<file path="src/rtl/dpe_pkg.sv">
// rtl/dpe_pkg.sv - shared widths, FSM state type and bit/code helpers for dual_prio_serializer
package dpe_pkg;

    localparam int REQ_W = 12;
    localparam int CODE_W = 4;
    localparam logic [CODE_W-1:0] CODE_NONE = '0;

    typedef enum logic {
        ST_IDLE = 1'b0,
        ST_BUSY = 1'b1
    } state_t;

    // Turn a code back into the single request bit it names; CODE_NONE names no bit.
    function automatic logic [REQ_W-1:0] code_mask(input logic [CODE_W-1:0] code);
        code_mask = '0;
        if (code != CODE_NONE) begin
            code_mask = REQ_W'(1) << (code - CODE_W'(1));
        end
    endfunction

    // Number of set bits in a request vector; twelve always fits in a code-wide field.
    function automatic logic [CODE_W-1:0] popcount(input logic [REQ_W-1:0] vec);
        popcount = '0;
        for (int i = 0; i < REQ_W; i++) begin
            popcount = popcount + CODE_W'(vec[i]);
        end
    endfunction

endpackage

</file>
<file path="src/rtl/prio_enc_12.sv">
// rtl/prio_enc_12.sv - combinational 12-bit priority encoder, bit 11 wins, code 0 means none
module prio_enc_12
    import dpe_pkg::*;
(
    input  logic [REQ_W-1:0]  vec,
    output logic [CODE_W-1:0] code
);

    // Scan upward so the highest set bit is the last one to overwrite the result.
    always_comb begin
        code = CODE_NONE;
        for (int i = 0; i < REQ_W; i++) begin
            if (vec[i]) begin
                code = CODE_W'(i + 1);
            end
        end
    end

endmodule

</file>
<file path="src/rtl/dual_prio_serializer.sv">
// rtl/dual_prio_serializer.sv - drains a request vector two priority codes per beat; optional DPE_CNT_EN adds cnt
module dual_prio_serializer
    import dpe_pkg::*;
(
    input  logic              clk,
    input  logic              reset,
    input  logic              req_valid,
    output logic              req_ready,
    input  logic [REQ_W-1:0]  req,
    output logic              code_valid,
    input  logic              code_ready,
    output logic [CODE_W-1:0] first,
    output logic [CODE_W-1:0] second,
    output logic              last,
`ifdef DPE_CNT_EN
    output logic [CODE_W-1:0] cnt,
`endif
    output logic              busy
);

    state_t            state_q;
    state_t            state_d;
    logic [REQ_W-1:0]  pending_q;
    logic [REQ_W-1:0]  pending_d;
    logic [REQ_W-1:0]  masked_first;
    logic [REQ_W-1:0]  remaining;
    logic [CODE_W-1:0] first_code;
    logic [CODE_W-1:0] second_code;
    logic              load;

    prio_enc_12 u_enc_first (
        .vec  (pending_q),
        .code (first_code)
    );

    assign masked_first = pending_q & ~code_mask(first_code);

    prio_enc_12 u_enc_second (
        .vec  (masked_first),
        .code (second_code)
    );

    // What is left once this beat's two winners are gone; empty means this beat is the last.
    assign remaining = masked_first & ~code_mask(second_code);

    // Only non-zero vectors start a burst; zero vectors are accepted and dropped in IDLE.
    assign load = (state_q == ST_IDLE) && req_valid && (req != '0);

    // Next-state and pending update: load in IDLE, retire two bits per consumed beat in BUSY.
    always_comb begin
        state_d   = state_q;
        pending_d = pending_q;
        case (state_q)
            ST_IDLE: begin
                if (load) begin
                    pending_d = req;
                    state_d   = ST_BUSY;
                end
            end
            ST_BUSY: begin
                if (code_ready) begin
                    pending_d = remaining;
                    if (remaining == '0) begin
                        state_d = ST_IDLE;
                    end
                end
            end
            default: begin
                state_d   = ST_IDLE;
                pending_d = '0;
            end
        endcase
    end

    // State and pending register; reset discards any burst in flight.
    always_ff @(posedge clk) begin
        if (reset) begin
            state_q   <= ST_IDLE;
            pending_q <= '0;
        end else begin
            state_q   <= state_d;
            pending_q <= pending_d;
        end
    end

    // Every output is decoded from the registered state and pending bits only.
    always_comb begin
        req_ready  = (state_q == ST_IDLE);
        code_valid = (state_q == ST_BUSY);
        busy       = (state_q == ST_BUSY);
        first      = first_code;
        second     = second_code;
        last       = (pending_q != '0) && (remaining == '0);
    end

`ifdef DPE_CNT_EN
    // Popcount of the most recently loaded vector, held until the next load.
    always_ff @(posedge clk) begin
        if (reset) begin
            cnt <= '0;
        end else if (load) begin
            cnt <= popcount(req);
        end
    end
`endif

endmodule

</file>
<file path="config.mk">
export PLATFORM = asap7
export DESIGN_NAME = dual_prio_serializer
export DESIGN_NICKNAME = d
export VERILOG_FILES = /design/src/rtl/dpe_pkg.sv /design/src/rtl/prio_enc_12.sv /design/src/rtl/dual_prio_serializer.sv
export SDC_FILE = /design/constraint.sdc
export NUM_CORES = 1
export LEC_CHECK = 0
export BUFFER_PORTS_ARGS = -buffer_cell BUFx3_ASAP7_75t_R
export CAP_MARGIN = 5
export CORE_AREA = 2.5 2.5 8.2 11.2
export CORNER = WC
export CTS_CLUSTER_DIAMETER = 8
export CTS_CLUSTER_SIZE = 12
export DETAILED_ROUTE_END_ITERATION = 12
export DIE_AREA = 0 0 10.7 13.7
export PLACE_DENSITY = 0.82
export SLEW_MARGIN = 20
export SYNTH_ARGS = -nofsm -noshare
export SYNTH_HDL_FRONTEND = slang
export SYNTH_HIERARCHICAL = 1
export SYNTH_MINIMUM_KEEP_SIZE = 0
export SYNTH_SLANG_ARGS = --single-unit
</file>
<file path="constraint.sdc">
# times in ps, capacitances in fF
create_clock -name clk -period 2100 [get_ports clk]
set_input_delay 315 -clock clk [delete_from_list [all_inputs] [get_ports clk]]
set_output_delay 315 -clock clk [all_outputs]
set_load 3 [all_outputs]
</file>
==> results of run 1 <==
==> critical path, cell delays in order (launching register included) <==
cell	delay (ps)
DFFHQNx1	108
INVx1	50
INVx2	19
AOI21x1	18
OA211x2	42
AOI221x1	76
OR2x2	63
OR3x1	57
AND2x2	42
INVx2	13
AOI21x1	13
OR4x1	61
AOI221x1	74
INVx1	64
OR4x1	70
AO32x1	50
AO211x2	42
NOR3x1	21
BUFx3	34
==> synthesized netlist by cell type (all sizes together) (3+ instances only) <==
cell     n
INV     40
BUF     17
OR3     17
AND2    15
OA211   14
OR4     14
DFFHQN  13
AO21    10
AND4     8
AOI21    8
NOR2     8
AOI211   7
NAND2    7
OR2      7
OA31     4
AND3     3
AO221    3
AO31     3
AO32     3
==> metal layers <==
metal / GRT usage [%] / vias to the layer above / wire, µm
M1: - / 790 / -
M2: 8.29 / 1072 / 173
M3: 10.9 / 130 / 326
M4: 1.36 / 32 / 47
M5: 1.28 / 0 / 23
M6: 0 / 0 / 0
M7: 0 / - / 0
==> registers in the layout (all words and copies together) (netlist names) <==
| name | count |
|---|---|
| pending_q | 12 |
| busy | 1 |
==> layout make-up <==
cell class,count,area (µm²)
fillers,278,20.8
repair buffers,27,2.36
inverters,40,1.81
flip-flops and latches,13,3.79
clock buffers,4,0.292
multi-input cells,143,16.1
well taps,62,1.81
==> cell families after synthesis <==
logic type	count (synthesis)	synth area share, %
and+or+nand+nor	83	33.5
AOI/OAI and AO/OA	60	35.9
buffers and inverters	57	14.2
DFF	13	16.3
==> worst paths after layout <==
path,start,end,slack [ps],depth (start not counted)
min,pending_q[11],pending_q[11],94,1
max reg2reg,pending_q[5],busy,1197,17
min reg2reg,pending_q[11],pending_q[11],94,1
max,pending_q[5],last,803,18
==> where the power goes <==
group	total (mW)	switching (mW)	internal [mW]
Clock	0.00340	0.00189	0.00150
Combinational	0.0265	0.0150	0.0113
Sequential	0.00786	0.000964	0.00686
Total	0.0378	0.0178	0.0197
==> metrics by stage <==
| stage | total power, mW | util (%) | cells | worst slack, ps | area (µm²) |
|---|---|---|---|---|---|
| 2_1_floorplan | 0.0308 | - | 213 | 919 | 23.2 |
| 3_3_place_gp | 0.0343 | 55.1 | 285 | 893 | 25.9 |
| 3_5_place_dp | 0.0344 | 55.1 | 285 | 888 | 25.9 |
| 4_1_cts | 0.0377 | 55.7 | 289 | 811 | 26.2 |
| 5_1_grt | 0.0392 | 55.7 | 289 | 777 | 26.2 |
| 6_report | 0.0378 | 55.7 | 289 | 803 | 26.2 |
==> summary.txt, run 1 <==
Setup path
  – Critical path launch point type: register
  – Worst-path fanout max: 8
  – Worst setup EP type: output port
  – Crit Path Class: register to output port
  – Worst EP required: 1785 ps
  – WP data arrival: 982 ps

Floorplan
  – Core Region: 47.0 µm²
  – Initial Util: 49.4%
  – Io pins: 28
  – Die Y: 13.7 µm
  – Die ar.: 147 µm²
  – # rows: 31
  – DIE WIDTH: 10.7 µm

Logic synthesis
  – Share of the synthesized area in the top cell type: 16.3%
  – Post-synth net total: 229
  – Ys flop type: DFFHQNx1
  – Sequential-to-total area share from yosys stat: 16.3%
  – Synthesized area per cell: 0.109 µm²
  – Yosys Warn Count: 34
  – Syn Std Cell Area: 23.2 µm²
  – Largest area contributor in the synthesized netlist: DFFHQNx1
  – Count of different cell masters after synthesis: 32
  – Post-Syn Instances: 213
  – Ys async rst share: 0%
  – FF+latch count, synth: 13
  – Top post-synthesis cells by area: DFFHQNx1 16%, OA211x2 7.0%, INVx1 6.8%

Layout
  – # nets final: 244
  – Commonest non-fill, non-tap cells in the layout: 36 x INVx1, 27 x BUFx3, 17 x OR3x1
  – P&R area growth vs syn: 12.8%
  – Antenna diodes: 0
  – Most common cell after layout, fill and taps aside: INVx1
  – Fraction of layout cells with a size suffix above 1: 37.0%

Run
  – Max-Cap Viols: 0

Clocking
  – Htree depth: 1
  – Later-pin clock latency in the skew report: 63 ps
  – CTS resizes: 0
  – Hold buffer count at cts: 0
  – Clock Path Buffers: 2
  – # clock sinks: 13
  – Cts bufs inserted: 3
  – Root Driver: BUFx2
  – Worst-path clk slew: 39 ps
  – # Post-CTS Setup Buffers: 0
  – CTS tree: built

STA
  – Slew margin rel.: 34.7%
  – Hold Slack: 94.0 ps
  – Slew Viols, Final: 0
  – RSZ-0062 raised after global routing: false
  – Period minus WS final: 1297 ps
  – Fin crit share: 61.8%
  – Max Fclk: 771 MHz
  – Final hold viol count: 0
  – Final Setup Violations: 0
  – Fin Setup TNS: 0 ps
  – Slew @ Worst Pin: 209 ps
  – Worst Clk Skew: 5.59 ps

Detailed routing
  – DR WL/cell: 1.97 µm
  – Vias per cell: 7.00
  – Final ANT Viol Nets: 0
  – Routed WL: 570 µm
  – # DRC: 0
  – DRT iter0 DRCs: 64
  – Via count: 2,024
  – Pre-antenna DRT Iters: 2

Global routing
  – Grt total ovfl: 0
  – Vias in the first global route: 1,881
  – First-pass GRT wire length: 895 µm
  – Largest net degree at the start of global routing: 18
  – GRT Util Overall: 4.62%

Place
  – Detailed placer's ending HPWL: 477 µm
  – Port Buf Inserts: 27
  – Final RePlAce weighted congestion: 0.517

Power
  – Pwr Density: 1440 nW/µm²
  – Worst VDD drop: 0.000578 V
  – Leak Pwr: 260 nW

Hold path
  – Worst hold path type: register to register

Status
  – Status: finished, final reports clean
Note: power is estimated with default switching activity, not from simulation.
==> run 2, diff against run 1 <==
==> constraint.sdc (replaced) <==
# times in ps, capacitances in fF
create_clock -name clk -period 1320 [get_ports clk]
set_input_delay 198 -clock clk [delete_from_list [all_inputs] [get_ports clk]]
set_output_delay 198 -clock clk [all_outputs]
set_load 3 [all_outputs]
==> run 2 against run 1 <==
Compared with the run above: clock power up 59%; via count down 1.9%; combinational power up 59%; flip-flop and latch count unchanged; setup slack worse by 660 ps; power up 59%; hold slack worse by 0.59 ps; global-route usage up 0.098 points; critical endpoint unchanged.
==> summary.txt, run 2 (synthesis gave the netlist of run 1 again) <==
Detailed routing
  – Vias per cell: 6.87
  – M3 wire len: 322 µm
  – DRT iter0 DRCs: 65
  – Routed WL: 573 µm
  – Pre-antenna DRT Iters: 4
  – WL M2: 180 µm
  – Final ANT Viol Nets: 0
  – # DRC: 0
  – Via count: 1,985
  – DR WL/cell: 1.98 µm
  – M4 wire length: 43 µm

Power
  – P_sw: 28.4 µW
  – Clock power frac: 9.0%
  – Cell-internal power: 31.3 µW
  – Sw Share: 47.4%
  – Worst VDD drop: 0.00122 V
  – Total power: 60.0 µW
  – Comb pwr share: 70.1%
  – Pwr Density: 2290 nW/µm²
  – Seq pwr share: 20.8%
  – Leak Pwr: 260 nW

Layout
  – Final Instance Count excl. Fillers: 289
  – Post-Route Utilization: 55.7%
  – Max FFs per register: 12
  – Layout fillers: 265
  – Fraction of layout cells with a size suffix above 1: 37.0%
  – Most common cell after layout, fill and taps aside: INVx1
  – Final Cell Area: 26.2 µm²
  – Reg with most FFs: pending_q
  – Commonest non-fill, non-tap cells in the layout: 36 x INVx1, 27 x BUFx3, 17 x OR3x1
  – P&R area growth vs syn: 12.8%
  – # nets final: 244
  – Antenna diodes: 0

STA
  – Hold Slack: 93.4 ps
  – Setup WS post-layout: 140 ps
  – Max Fclk: 848 MHz
  – Worst Clk Skew: 4.42 ps
  – Fin Setup TNS: 0 ps
  – Slew Viols, Final: 0
  – Period minus WS final: 1180 ps
  – Final hold viol count: 0
  – Fin crit share: 89.4%
  – RSZ-0062 raised after global routing: false
  – Final Setup Violations: 0
  – Slew @ Worst Pin: 207 ps
  – Slew margin rel.: 35.4%

Setup path
  – FF-to-FF Start: pending_q[5]
  – Crit Path Class: register to output port
  – Worst setup EP type: output port
  – Worst EP required: 1122 ps
  – Critical path launch point type: register
  – Worst-path fanout max: 8
  – R2r endpoint: busy
  – Flop2flop setup slack: 417 ps
  – Worst reg2reg path depth: 17
  – WP data arrival: 982 ps

Clocking
  – Hold buffer count at cts: 0
  – Cts bufs inserted: 3
  – Root Driver: BUFx2
  – CTS resizes: 0
  – CTS tree: built
  – # clock sinks: 13
  – Htree depth: 1
  – Clock Path Buffers: 2
  – # Post-CTS Setup Buffers: 0
  – Worst-path clk slew: 37 ps
  – Later-pin clock latency in the skew report: 63 ps

Global routing
  – Vias in the first global route: 1,860
  – GRT Util Overall: 4.71%
  – First-pass GRT wire length: 904 µm
  – Largest net degree at the start of global routing: 18
  – Grt total ovfl: 0

Floorplan
  – # rows: 31
  – Die ar.: 147 µm²
  – Die Y: 13.7 µm
  – Core Region: 47.0 µm²
  – Initial Util: 49.4%
  – Io pins: 28
  – DIE WIDTH: 10.7 µm

Hold path
  – Worst hold path endpoint: pending_q[11]
  – Worst hold path type: register to register
  – Worst hold stages: 1
  – Min-Delay Startpoint: pending_q[11]

Place
  – Area after DPL: 25.9 µm²
  – Detailed placer's ending HPWL: 476 µm
  – Port Buf Inserts: 27
  – Place WS: 226 ps
  – Final RePlAce weighted congestion: 0.518
  – Placed Cells: 285

Status
  – Status: finished, final reports clean

Run
  – Max-Cap Viols: 0
## run 2: area by class of cell
type,count,area [µm²],area share (%)
multi-input cells,143,16.1,61.6
repair buffers,27,2.36,9.02
flip-flops and latches,13,3.79,14.5
inverters,40,1.81,6.90
well taps,62,1.81,6.90
clock buffers,4,0.292,1.11
## run 2: how the worst max path moves through the flow
stage                  from   end  slack [ps]  depth (start not counted)
2_1_floorplan  pending_q[5]  last         256                         18
6_report       pending_q[5]  last         140                         18
5_1_grt        pending_q[5]  last         104                         18
4_1_cts        pending_q[5]  last         148                         18
3_3_place_gp   pending_q[5]  last         230                         18
3_5_place_dp   pending_q[5]  last         226                         18
## run 2: metal layers
metal,part of all wire [%],vias up,global-route usage (%)
M7,0,-,0
M6,0,0,0
M5,4.5,0,1.82
M4,7.5,29,1.34
M3,56,128,10.8
M2,31,1038,8.43
M1,-,790,-
## run 2: critical path, cell delays in order (launching register included)
cell,delay (ps)
DFFHQNx1,109
INVx1,50
INVx2,19
AOI21x1,17
OA211x2,42
AOI221x1,75
OR2x2,62
OR3x1,58
AND2x2,43
INVx2,14
AOI21x1,13
OR4x1,62
AOI221x1,72
INVx1,63
OR4x1,69
AO32x1,51
AO211x2,42
NOR3x1,21
BUFx3,34
## run 2: power groups by stage
stage	Clock [mW]	Combinational [mW]	Sequential, mW
global placement	0	0.0416	0.0128
global route	0.00586	0.0440	0.0126
floorplan	0	0.0366	0.0123
detailed placement	0	0.0418	0.0128
finish	0.00542	0.0421	0.0125
CTS	0.00544	0.0420	0.0124
